==> src/rtl/csa_accum_if.sv <==
// Handshake bundle for csa_accum: operand stream in, resolved sum out.
interface csa_accum_if #(
  parameter int unsigned W     = 90,
  parameter int unsigned CNT_W = 8
);
  logic             in_valid;
  logic             in_ready;
  logic [W-1:0]     in_data;
  logic             in_sub;
  logic             in_last;
  logic             out_valid;
  logic             out_ready;
  logic [W-1:0]     out_sum;
  logic [CNT_W-1:0] out_beats;

  modport master (
    output in_valid, in_data, in_sub, in_last, out_ready,
    input  in_ready, out_valid, out_sum, out_beats
  );

  modport slave (
    input  in_valid, in_data, in_sub, in_last, out_ready,
    output in_ready, out_valid, out_sum, out_beats
  );
endinterface

==> src/rtl/csa_accum.sv <==
// Multi-operand accumulator holding its total in carry-save form; the final
// total is resolved by a CPA_W-bit carry-propagate pass over NCHUNK cycles.
module csa_accum #(
  parameter int unsigned W     = 90,
  parameter int unsigned CPA_W = 30,
  parameter int unsigned CNT_W = 8
) (
  input logic        clk,
  input logic        rst_n,
  input logic        clr,
  csa_accum_if.slave bus
);
  localparam int unsigned NCHUNK = (W + CPA_W - 1) / CPA_W;
  localparam int unsigned PW     = NCHUNK * CPA_W;
  localparam int unsigned KW     = $clog2(NCHUNK + 1);

  localparam logic [1:0] StAcc = 2'd0;
  localparam logic [1:0] StRes = 2'd1;
  localparam logic [1:0] StOut = 2'd2;

  logic [1:0]       state_q, state_d;
  logic [W-1:0]     s_q, s_d, c_q, c_d;
  logic [PW-1:0]    res_q, res_d;
  logic [KW-1:0]    k_q, k_d;
  logic             cy_q, cy_d;
  logic [CNT_W-1:0] cnt_q, cnt_d;

  logic [W-1:0]     x, maj;
  logic [PW-1:0]    s_pad, c_pad;
  logic [CPA_W:0]   slice_sum;
  logic             accept;

  assign bus.in_ready  = (state_q == StAcc) && !clr;
  assign bus.out_valid = (state_q == StOut);
  assign bus.out_sum   = res_q[W-1:0];
  assign bus.out_beats = cnt_q;

  assign accept = bus.in_valid && bus.in_ready;
  // Subtract as ~x + 1; the +1 rides in the free carry LSB.
  assign x      = bus.in_sub ? ~bus.in_data : bus.in_data;
  assign maj    = (s_q & c_q) | (s_q & x) | (c_q & x);
  assign s_pad  = PW'(s_q);
  assign c_pad  = PW'(c_q);

  always_comb begin
    slice_sum = '0;
    res_d     = res_q;
    for (int unsigned i = 0; i < NCHUNK; i++) begin
      if (k_q == KW'(i)) begin
        slice_sum = {1'b0, s_pad[i*CPA_W +: CPA_W]} + {1'b0, c_pad[i*CPA_W +: CPA_W]}
                  + (CPA_W + 1)'(cy_q);
        res_d[i*CPA_W +: CPA_W] = slice_sum[CPA_W-1:0];
      end
    end
  end

  always_comb begin
    state_d = state_q;
    s_d     = s_q;
    c_d     = c_q;
    k_d     = k_q;
    cy_d    = cy_q;
    cnt_d   = cnt_q;
    unique case (state_q)
      StAcc: begin
        if (accept) begin
          s_d   = s_q ^ c_q ^ x;
          c_d   = {maj[W-2:0], bus.in_sub};
          cnt_d = (cnt_q == '1) ? cnt_q : cnt_q + 1'b1;
          if (bus.in_last) begin
            state_d = StRes;
            k_d     = '0;
            cy_d    = 1'b0;
          end
        end
      end
      StRes: begin
        // One extra cycle after the last slice keeps result latency at NCHUNK+1.
        if (k_q == KW'(NCHUNK)) begin
          state_d = StOut;
        end else begin
          cy_d = slice_sum[CPA_W];
          k_d  = k_q + 1'b1;
        end
      end
      StOut: begin
        if (bus.out_ready) begin
          state_d = StAcc;
          s_d     = '0;
          c_d     = '0;
          cnt_d   = '0;
        end
      end
      default: state_d = StAcc;
    endcase
    if (clr) begin
      state_d = StAcc;
      s_d     = '0;
      c_d     = '0;
      k_d     = '0;
      cy_d    = 1'b0;
      cnt_d   = '0;
    end
  end

  always_ff @(posedge clk or negedge rst_n) begin
    if (!rst_n) begin
      state_q <= StAcc;
      s_q     <= '0;
      c_q     <= '0;
      res_q   <= '0;
      k_q     <= '0;
      cy_q    <= 1'b0;
      cnt_q   <= '0;
    end else begin
      state_q <= state_d;
      s_q     <= s_d;
      c_q     <= c_d;
      res_q   <= clr ? '0 : ((state_q == StRes && k_q != KW'(NCHUNK)) ? res_d : res_q);
      k_q     <= k_d;
      cy_q    <= cy_d;
      cnt_q   <= cnt_d;
    end
  end
endmodule
==> src/flat_wrapper.sv <==
// flat-port wrapper written by rule: the top's interface ports become plain ports
module csa_accum_flat 
#(
  parameter int unsigned W     = 90,
  parameter int unsigned CPA_W = 30,
  parameter int unsigned CNT_W = 8
)
  (clk, rst_n, clr, bus_in_valid, bus_in_data, bus_in_sub, bus_in_last, bus_out_ready, bus_in_ready, bus_out_valid, bus_out_sum, bus_out_beats);
  csa_accum_if #(.W(W), .CNT_W(CNT_W)) bus_i ();
  input logic clk;
  input logic rst_n;
  input logic clr;
  input wire logic [$bits(bus_i.in_valid)-1:0] bus_in_valid;
  input wire logic [$bits(bus_i.in_data)-1:0] bus_in_data;
  input wire logic [$bits(bus_i.in_sub)-1:0] bus_in_sub;
  input wire logic [$bits(bus_i.in_last)-1:0] bus_in_last;
  input wire logic [$bits(bus_i.out_ready)-1:0] bus_out_ready;
  output wire logic [$bits(bus_i.in_ready)-1:0] bus_in_ready;
  output wire logic [$bits(bus_i.out_valid)-1:0] bus_out_valid;
  output wire logic [$bits(bus_i.out_sum)-1:0] bus_out_sum;
  output wire logic [$bits(bus_i.out_beats)-1:0] bus_out_beats;
  assign bus_i.in_valid = bus_in_valid;
  assign bus_i.in_data = bus_in_data;
  assign bus_i.in_sub = bus_in_sub;
  assign bus_i.in_last = bus_in_last;
  assign bus_i.out_ready = bus_out_ready;
  assign bus_in_ready = bus_i.in_ready;
  assign bus_out_valid = bus_i.out_valid;
  assign bus_out_sum = bus_i.out_sum;
  assign bus_out_beats = bus_i.out_beats;
  csa_accum #(.W(W), .CPA_W(CPA_W), .CNT_W(CNT_W)) u_core (.clk(clk), .rst_n(rst_n), .clr(clr), .bus(bus_i));
endmodule
==> config.mk <==
export PLATFORM = asap7
export DESIGN_NAME = csa_accum_flat
export DESIGN_NICKNAME = d
export VERILOG_FILES = /design/src/rtl/csa_accum_if.sv /design/src/rtl/csa_accum.sv /design/src/flat_wrapper.sv
export SDC_FILE = /design/constraint.sdc
export NUM_CORES = 1
export LEC_CHECK = 0
export BUFFER_PORTS_ARGS = -buffer_cell BUFx2_ASAP7_75t_R
export CAP_MARGIN = 20
export CORE_ASPECT_RATIO = 0.5
export CORE_UTILIZATION = 56
export CORNER = BC
export CTS_BUF_LIST = BUFx4_ASAP7_75t_R
export DETAILED_ROUTE_END_ITERATION = 10
export PLACE_DENSITY = 0.8
export SLEW_MARGIN = 20
export SYNTH_ARGS = -nofsm -noshare
export SYNTH_HDL_FRONTEND = slang
export SYNTH_SLANG_ARGS = --single-unit
==> constraint.sdc <==
# times in ps, capacitances in fF
create_clock -name clk -period 280 [get_ports clk]
set_input_delay 84 -clock clk [delete_from_list [all_inputs] [get_ports clk]]
set_output_delay 84 -clock clk [all_outputs]
set_load 2 [all_outputs]
==> results.yml, run 1 <==
outcome:
  outcome: "finished with violations"
  violations: "negative setup slack"
sta:
  period_needed_ps: 313.9
  clock_skew_ps: 5.908
  setup_viol: 28
  fin_hold_ws_ps: 12.91
  setup_ws_ps: -33.92
  relSlewSlack_pct: 68.89
  fin_crit_sh_pct: 112.1
  finalHoldViolCount: 0
  finalMaxSlewViolations: 0
  tightest_slew_ps: 99.55
  max_freq_ghz: 3.186
  rsz0062_at_grt: "yes"
logic_synthesis:
  synth_area_leaders: "DFFASRHQNx1, XNOR2x2, OAI22x1, XOR2x2, MAJx2"
  synthAdderAreaFrac_pct: 8.046
  yosysTopAreaCell: "DFFASRHQNx1"
  synth.top_cell.area_share_pct: 34.93
  synth_cell_type_count: 38
  synth_compound_area_share_pct: 22.14
  synth_area_um2: 307.2
  synth_area_per_cell_um2: 0.1493
  yosys.area_share.xor_xnor_pct: 18.24
  seq_area_frac_synth_pct: 34.93
  yosys_warnings: 1
  synth_simple_gate_area_share_pct: 9.655
  synth_seq_cells: 283
  async_flop_share_pct: 100.0
  synth_cells: 2057
  synth_comb_area_leader: "compound AO/OA/AOI/OAI gates"
  synthFlopType: "DFFASRHQNx1"
global_routing:
  use_m3_pct: 24.84
  m2_usage_pct: 27.35
  grt_max_degree: 62
  gr-total-overflow: 0
  grtUsagem4_pct: 2.148
  grt_pass1_vias: 19570
  grt_use_total_pct: 11.68
  grt_pass1_wl_um: 9985
  grt-busiest-layer: "M2"
die:
  initial_core_util_pct: 56.43
  die_area_um2: 651.8
  core_um2: 544.3
  die_h_um: 18.56
  rows: 61
  io_pins: 197
  die_w_um: 35.12
detailed_routing:
  routed_via_density: 7.685
  ant_nets: 0
  drt_iter0_drc: 440
  vias: 21540
  dr.pass1.iters: 4
  wire_per_inst_um: 2.253
  drc_errors: 0
  wl_um: 6314
critical_path:
  critical_path_cell_count: 13
  crit_buf_inv: 3
  cpPeakStageDelay_ps: 46
  startpoint_type: "flop"
  crit_chain: "BUFx6f, FAx1, INVx1, FAx1, INVx1, OA211x2, OA31x2, OR3x1, OA211x2, OA21x2, OAI21x1, XNOR2x2, OAI22x1"
  r2r_start: "u_core.cy_q"
  crit_arrival_ps: 372
  crit_slowest_cell: "DFFASRHQNx1"
  worst-path-max-fanout: 3
  reg2reg_to: "u_core.bus.out_sum[74]"
  end_kind: "flop"
  endpoint: "u_core.bus.out_sum[74]"
  critPathTopFamily: "compound AO/OA/AOI/OAI gates"
  rr_worst_depth: 13
  rrSetupSlack_ps: -34
  required_ps: 338
  worstSetupStartpoint: "u_core.cy_q"
  path_class: "reg2reg"
pwr:
  power_leakage_nw: 215.8
  ir_drop_mv: 5.088
  power.share.clock_pct: 18.4
  power_frac_comb_pct: 53.8
  intPower_w: 0.003762
  power.density_nw_per_um2: 18120
  p_sw_share_pct: 41.32
  seq_power_share_pct: 27.8
  netSwitchingPower_w: 0.002649
  power_w: 0.006411
finish:
  layout.nets: 2722
  drive_gt1_share_pct: 49.77
  design_area_um2: 353.8
  syn2layout_area_growth_pct: 15.18
  nFillCells: 2663
  instances_no_fill: 2803
  n_antenna_cell: 0
run:
  cap_viol_max_count: 0
clock_tree:
  cts_inserted_buffers: 47
  clock_path_buffers: 3
  cts_tree: "done"
  clock_sinks: 283
  postCtsHoldBufs: 0
  clk_latency_ps: 75
  path_clk_slew_ps: 14
  cts-root-buf: "BUFx4"
  htreeDepth: 2
place:
  dpl-instance-area_um2: 344.1
  hpwl_um: 4811
  placed_cells_incl_taps: 2705
  place_ws_ps: -29.07
  place_congestion: 0.5863
  io_buffers: 196
min_path:
  hold_class: "in2async"
## metrics by stage
stage | TNS [ps] | utilization (%)
global placement | -283.0 | 63.22
CTS | -444.8 | 64.78
global route | -798.2 | 65.00
finish | -463.1 | 65.00
detailed placement | -336.5 | 63.22
floorplan | -225.0 | -
## power groups by stage
stage          Clock, W  Combinational [W]  Sequential, W
2_1_floorplan         0            0.00302        0.00166
3_5_place_dp          0            0.00341        0.00181
3_3_place_gp          0            0.00338        0.00180
4_1_cts         0.00119            0.00343        0.00178
6_report        0.00118            0.00345        0.00178
5_1_grt         0.00124            0.00357        0.00180
## metal layers
metal  up-vias  part of all wire, %  routed length, µm
M1        7823                    -                  -
M2       12120                   35               2204
M3        1343                   51               3207
M4         260                   10                661
M5           0                  3.8                241
M6           0                    0                  0
M7           -                    0                  0
## cell type report
cell class	instances	area (µm²)	share of cell area [%]
multi-input cells	1415	178.8	50.54
flip-flops and latches	283	107.3	30.32
repair buffers	415	35.44	10.02
tie cells	283	12.38	3.499
inverters	174	7.655	2.164
clock buffers	71	7.246	2.048
well taps	153	4.461	1.261
clock inverters	9	0.5249	0.1484
## Yosys cell counts (all sizes together) (66+ instances only)
library cell	instances
AO21	92
NAND2	66
INV	174
OAI22	192
XOR2	157
OA21	106
MAJ	179
OAI21	73
OR2	88
XNOR2	192
BUF	184
DFFASRHQN	283
## worst min-delay path by stage
stage	from	cells after the start	slack (ps)	end
2_1_floorplan	u_core.bus.out_sum[10]	1	37	u_core.bus.out_sum[10]
5_1_grt	rst_n	1	10	u_core.bus.out_sum[79]
6_report	rst_n	1	13	u_core.bus.out_sum[79]
4_1_cts	rst_n	1	12	u_core.bus.out_sum[79]
3_3_place_gp	u_core.bus.out_sum[19]	1	38	u_core.bus.out_sum[19]
3_5_place_dp	u_core.bus.out_sum[65]	1	38	u_core.bus.out_sum[65]
## sequential cells by signal, summed over array words and instances, names as in the netlist
| name | flops |
|---|---|
| u_core.s_pad | 90 |
| u_core.bus.out_sum | 90 |
| u_core.cy_q | 1 |
| u_core.k_q | 2 |
| u_core.state_q | 2 |
| u_core.c_pad | 90 |
| u_core.bus.out_beats | 8 |
## layout by cell type, fill, tap and decap left out, types with 32 or more instances in the layout
master	count
OAI21x1	73
XNOR2x2	189
BUFx2	193
BUFx6f	33
INVx1	171
AND3x1	32
TIEHIx1	283
AO21x1	88
MAJx2	179
BUFx3	188
AO32x1	35
AND2x2	60
OA21x2	106
NAND2x1	65
OAI22x1	192
OR2x2	88
BUFx4	71
XOR2x2	157
DFFASRHQNx1	283
## logic make-up after synthesis
logic type                 after synthesis
and+or+nand+nor                        328
adders and majority gates              185
DFF                                    283
other                                    1
buffers and inverters                  358
xor gates and xnor gates               349
AOI/OAI and AO/OA                      553
## worst reg2reg max path: cells and delay by family, from the launching register on
family	cells	stage delay, ps
adder cells (fa/ha/maj)	2	40
flip-flops	1	46
AND/OR/NAND/NOR	1	20
XOR/XNOR	1	27
AO/OA/AOI/OAI	6	116
buffers and inverters	3	49
## what timing repair did
item / in CTS / in global routing
pin swaps: 30 / 22
setup buffers: 7 / 14
endpoints found under the setup margin: 31 / 48
resized for setup: 6 / 6
(Power assumes the default switching activity.)
==> run 2: changes to the inputs <==
--- a/config.mk
+++ b/config.mk
@@ -5,6 +5,7 @@
 export SDC_FILE = /design/constraint.sdc
 export NUM_CORES = 1
 export LEC_CHECK = 0
+export ABC_AREA = 1
 export BUFFER_PORTS_ARGS = -buffer_cell BUFx2_ASAP7_75t_R
 export CAP_MARGIN = 20
 export CORE_ASPECT_RATIO = 0.5
==> results.yml, run 2 <==
critical_path:
  end_kind: "output port"
  worstSetupStartpoint: "u_core.state_q[0]"
  path_class: "reg2out"
  r2r_start: "u_core.cy_q"
  rrSetupSlack_ps: 10
  crit_slowest_cell: "DFFASRHQNx1"
  startpoint_type: "flop"
  rr_worst_depth: 13
  crit_arrival_ps: 186
  crit_chain: "AND3x1, BUFx3, BUFx2"
  reg2reg_to: "u_core.bus.out_sum[26]"
  cpPeakStageDelay_ps: 46
  required_ps: 196
  worst-path-max-fanout: 4
detailed_routing:
  drt_iter0_drc: 572
  wire_per_inst_um: 2.121
  vias: 23560
  routed_via_density: 7.413
  drc_errors: 0
  wl_um: 6741
  dr.pass1.iters: 5
  ant_nets: 0
pwr:
  power_w: 0.008140
  ir_drop_mv: 7.824
  power.density_nw_per_um2: 22880
  power_leakage_nw: 196.6
logic_synthesis:
  seq_area_frac_synth_pct: 33.89
  synth.most_common_cell: "INVx1"
  synth_seq_cells: 283
  synthFlopType: "DFFASRHQNx1"
  synth_cells: 2477
  synth.top_cell.area_share_pct: 33.89
  async_flop_share_pct: 100.0
  synth_cell_type_count: 40
  synth_area_um2: 316.6
  synth_area_per_cell_um2: 0.1278
  yosys_warnings: 1
  yosysTopAreaCell: "DFFASRHQNx1"
  synth_commonest_cells: "INVx1, NAND2x1, DFFASRHQNx1"
  synth_area_leaders: "DFFASRHQNx1, XOR2x2, NAND2x1, INVx1, OAI21x1"
die:
  die_area_um2: 670.2
  io_pins: 197
  core_um2: 553.2
  die_w_um: 35.62
  die_h_um: 18.81
  rows: 61
  initial_core_util_pct: 57.22
place:
  hpwl_um: 5332
  place_congestion: 0.5889
  io_buffers: 196
finish:
  syn2layout_area_growth_pct: 12.38
  layout.nets: 3100
  final_cell_mix: "INVx1, NAND2x1, DFFASRHQNx1, TIEHIx1, NOR2x1"
  drive_gt1_share_pct: 28.63
  nFillCells: 3019
  register_area_um2: 107.3
  multi_input_area_um2: 182.2
  n_antenna_cell: 0
  final_common_cell: "INVx1"
sta:
  rsz0062_at_grt: "yes"
  fin_hold_ws_ps: 15.13
  max_freq_ghz: 3.702
  finalHoldViolCount: 0
  period_needed_ps: 270.1
  relSlewSlack_pct: 65.87
  clock_skew_ps: 5.721
  finalMaxSlewViolations: 0
  fin_crit_sh_pct: 96.47
  tightest_slew_ps: 109.2
  setup_viol: 0
clock_tree:
  htreeDepth: 2
  clock_sinks: 283
  clk_latency_ps: 77
  cts_inserted_buffers: 47
  clock_path_buffers: 3
  cts-root-buf: "BUFx4"
  path_clk_slew_ps: 14
  cts_tree: "done"
global_routing:
  grt_use_total_pct: 12.03
  grt_pass1_vias: 21440
  gr-total-overflow: 0
  grt_max_degree: 47
  grt_pass1_wl_um: 10720
outcome:
  outcome: "finished, final reports clean"
run:
  cap_viol_max_count: 0
min_path:
  hold_class: "in2async"
run 2: cell types whose count changed after synthesis, sizes merged, moves of 98 or more:
cell   before  now
INV       174  479
NAND2      66  295
NOR2       27  218
MAJ       179    9
XNOR2     192   25
OAI22     192   26
BUF       184   67
OAI21      73  172
AO22        3  101
run 2: stage by stage:
stage	util, %	cell area [µm²]	std cells	setup TNS, ps	setup WS (ps)
after CTS	64.24	355.4	3175	0	5.960
after global placement	62.81	347.5	3094	0	7.420
after floorplan	-	328.9	2759	0	18.44
after global routing	64.31	355.8	3178	-1.771	-1.449
after detailed placement	62.81	347.5	3094	0	6.471
final	64.31	355.8	3178	0	9.870
run 2: logic make-up after synthesis:
group | share of synthesized area (%)
and+or+nand+nor | 19.80
AOI/OAI and AO/OA | 25.97
xor gates and xnor gates | 10.99
other | 0.01382
buffers and inverters | 8.571
DFF | 33.89
adders and majority gates | 0.7599
run 2: worst max-delay path, delay by kind of cell, from the launching register on:
kind	cells	cell delay, ps
buf+inv	2	37
flops	1	46
simple gates	1	24
run 2: cell type report:
class                           count  area share [%]
Multi-Input combinational cell   1647           51.22
Sequential cell                   283           30.15
Inverter                          479           5.946
Timing Repair Buffer              256           5.819
Tie cell                          283           3.479
Clock buffer                       70           2.008
Tap cell                          153           1.254
Clock inverter                      7          0.1147
run 2: worst max path at each step:
| stage | end | slack [ps] |
|---|---|---|
| CTS | u_core.bus.out_sum[56] | 6 |
| floorplan | u_core.bus.out_sum[58] | 18 |
| global route | u_core.bus.out_sum[58] | -1 |
| finish | bus_in_ready | 10 |
| detailed placement | u_core.bus.out_beats[6] | 6 |
| global placement | u_core.bus.out_beats[6] | 7 |
run 2: repair_timing:
action / in CTS / in global routing
endpoints found under the setup margin: 1 / 6
pin swaps: 0 / 3
resized for setup: 0 / 1
setup buffers: 4 / 3
hold buffers: 0 / 0
run 2: where the power goes:
part	internal (W)	total, W	switching [W]
combinational	0.00209	0.00474	0.00265
clock	0.000596	0.00116	0.000568
sequential	0.00175	0.00224	0.000492
total	0.00443	0.00814	0.00371
run 2: metal layers:
layer  vias up  track usage, %  wire, µm
M7           -               0         0
M6           0               0         0
M5           0           2.573       223
M4         261           2.311       771
M3        1638           25.45      3422
M2       12860           28.28      2324
M1        8799               -         -
==> run 3: changes to the inputs <==
--- a/config.mk
+++ b/config.mk
@@ -6,14 +6,15 @@
 export NUM_CORES = 1
 export LEC_CHECK = 0
 export ABC_AREA = 1
-export BUFFER_PORTS_ARGS = -buffer_cell BUFx2_ASAP7_75t_R
 export CAP_MARGIN = 20
 export CORE_ASPECT_RATIO = 0.5
-export CORE_UTILIZATION = 56
+export CORE_UTILIZATION = 58
 export CORNER = BC
 export CTS_BUF_LIST = BUFx4_ASAP7_75t_R
 export DETAILED_ROUTE_END_ITERATION = 10
-export PLACE_DENSITY = 0.8
+export DONT_BUFFER_PORTS = 1
+export PLACE_DENSITY = 0.79
+export SETUP_SLACK_MARGIN = 15.0
 export SLEW_MARGIN = 20
 export SYNTH_ARGS = -nofsm -noshare
 export SYNTH_HDL_FRONTEND = slang
==> results.yml, run 3 (same netlist as run 2, synthesis figures left out) <==
outcome:
  outcome: "finished, final reports clean"
finish:
  final_common_cell: "INVx1"
  design_area_um2: 342.7
  drive_gt1_share_pct: 24.13
  layout.nets: 2912
  syn2layout_area_growth_pct: 8.244
  final_cell_mix: "INVx1, NAND2x1, DFFASRHQNx1, TIEHIx1, NOR2x1"
  n_antenna_cell: 0
die:
  io_pins: 197
  die_area_um2: 648.9
  rows: 60
  die_h_um: 18.52
  die_w_um: 35.04
  initial_core_util_pct: 59.23
  core_um2: 534.5
detailed_routing:
  drt_iter0_drc: 418
  routed_via_density: 7.490
  ant_nets: 0
  dr.pass1.iters: 4
  vias: 22400
  drc_errors: 0
  wire_per_inst_um: 2.224
  wl_um: 6649
pwr:
  intPower_w: 0.004343
  ir_drop_mv: 7.685
  power_w: 0.008025
  power_frac_comb_pct: 57.3
  power_leakage_nw: 188.1
  netSwitchingPower_w: 0.003682
  p_sw_share_pct: 45.89
  power.share.clock_pct: 14.7
  power.density_nw_per_um2: 23420
  seq_power_share_pct: 28.0
clock_tree:
  clock_sinks: 283
  path_clk_slew_ps: 15
  clock_path_buffers: 3
  cts_inserted_buffers: 47
  htreeDepth: 2
  clk_latency_ps: 75
  cts-root-buf: "BUFx4"
  cts_tree: "done"
sta:
  period_needed_ps: 267.9
  rsz0062_at_grt: "yes"
  tightest_slew_ps: 256.3
  fin_crit_sh_pct: 95.68
  relSlewSlack_pct: 19.92
  max_freq_ghz: 3.733
  setup_ws_ps: 12.08
  clock_skew_ps: 5.703
  finalHoldViolCount: 0
  setup_viol: 0
  finalMaxSlewViolations: 0
  timing.setup.tns_ps: 0
place:
  hpwl_um: 5002
  place_ws_ps: 8.170
  place_congestion: 0.5940
  io_buffers: 0
  dpl-instance-area_um2: 331.0
critical_path:
  worst-path-max-fanout: 3
  required_ps: 340
  crit_arrival_ps: 328
  startpoint_type: "flop"
  path_class: "reg2reg"
  end_kind: "flop"
global_routing:
  grt_use_total_pct: 12.09
  gr-total-overflow: 0
  grt_max_degree: 195
  grt_pass1_vias: 20290
  grt_pass1_wl_um: 10270
run:
  cap_viol_max_count: 0
min_path:
  hold_class: "in2async"
-- run 3: final cells by class --
type,count,area (µm²)
clock inverters,9,0.5540
tie cells,283,12.38
fillers,2853,191.8
flip-flops and latches,283,107.3
repair buffers,68,7.203
well taps,151,4.403
multi-input cells,1647,182.5
clock buffers,70,7.144
inverters,479,21.16
-- run 3: worst max-delay path, stage by stage (launching register included) --
cell	delay, ps
DFFASRHQNx1	46
BUFx3	21
FAx1	21
INVx1	13
FAx1	20
INVx1	16
BUFx3	20
NOR3x2	12
NOR2x1	14
OAI21x1	19
AOI21x1	15
OAI21x1	14
OAI21x1	9
OAI21x1	10
-- run 3: final timing paths --
kind                                   startpoint                      end  slack, ps  depth (start not counted)
max in group asynchronous                   rst_n   u_core.bus.out_sum[33]        112                          2
setup reg to reg                      u_core.cy_q   u_core.bus.out_sum[26]         12                         13
setup / recovery                      u_core.cy_q   u_core.bus.out_sum[26]         12                         13
hold / removal                              rst_n            u_core.k_q[1]         12                          1
hold reg to reg            u_core.bus.out_sum[49]   u_core.bus.out_sum[49]         40                          1
min in group clk                              clr  u_core.bus.out_beats[0]         31                          3
-- run 3: repair_timing --
action / CTS / global route
setup buffers: 11 / 23
pin swaps: 11 / 33
endpoints found under the hold margin: 89 / 0
setup endpoints to repair: 11 / 30
hold buffers: 1 / 0
-- run 3: power groups by stage --
stage	Sequential [W]	Combinational (W)	Clock (W)
floorplan	0.00222	0.00416	0
global placement	0.00226	0.00447	0
detailed placement	0.00227	0.00453	0
CTS	0.00224	0.00456	0.00119
global route	0.00227	0.00478	0.00125
finish	0.00225	0.00460	0.00118
-- run 3: metal layers --
metal / wire, µm / vias to the layer above / share of wire, % / global-route usage (%)
M5: 261 / 2 / 3.9 / 2.768
M4: 767 / 264 / 12 / 3.116
M2: 2334 / 12250 / 35 / 28.44
M3: 3285 / 1455 / 49 / 24.87
M1: - / 8423 / - / -
M6: 1 / 0 / 0.015 / 0
M7: 0 / - / 0 / 0
-- run 3: stage by stage --
step           util, %  hold WS (ps)  cells
3_3_place_gp     61.93         39.06   2875
4_1_cts          63.59         15.14   2966
2_1_floorplan        -         37.85   2759
6_report         64.11         11.75   2990
3_5_place_dp     61.93         38.87   2875
5_1_grt          64.11         8.171   2990
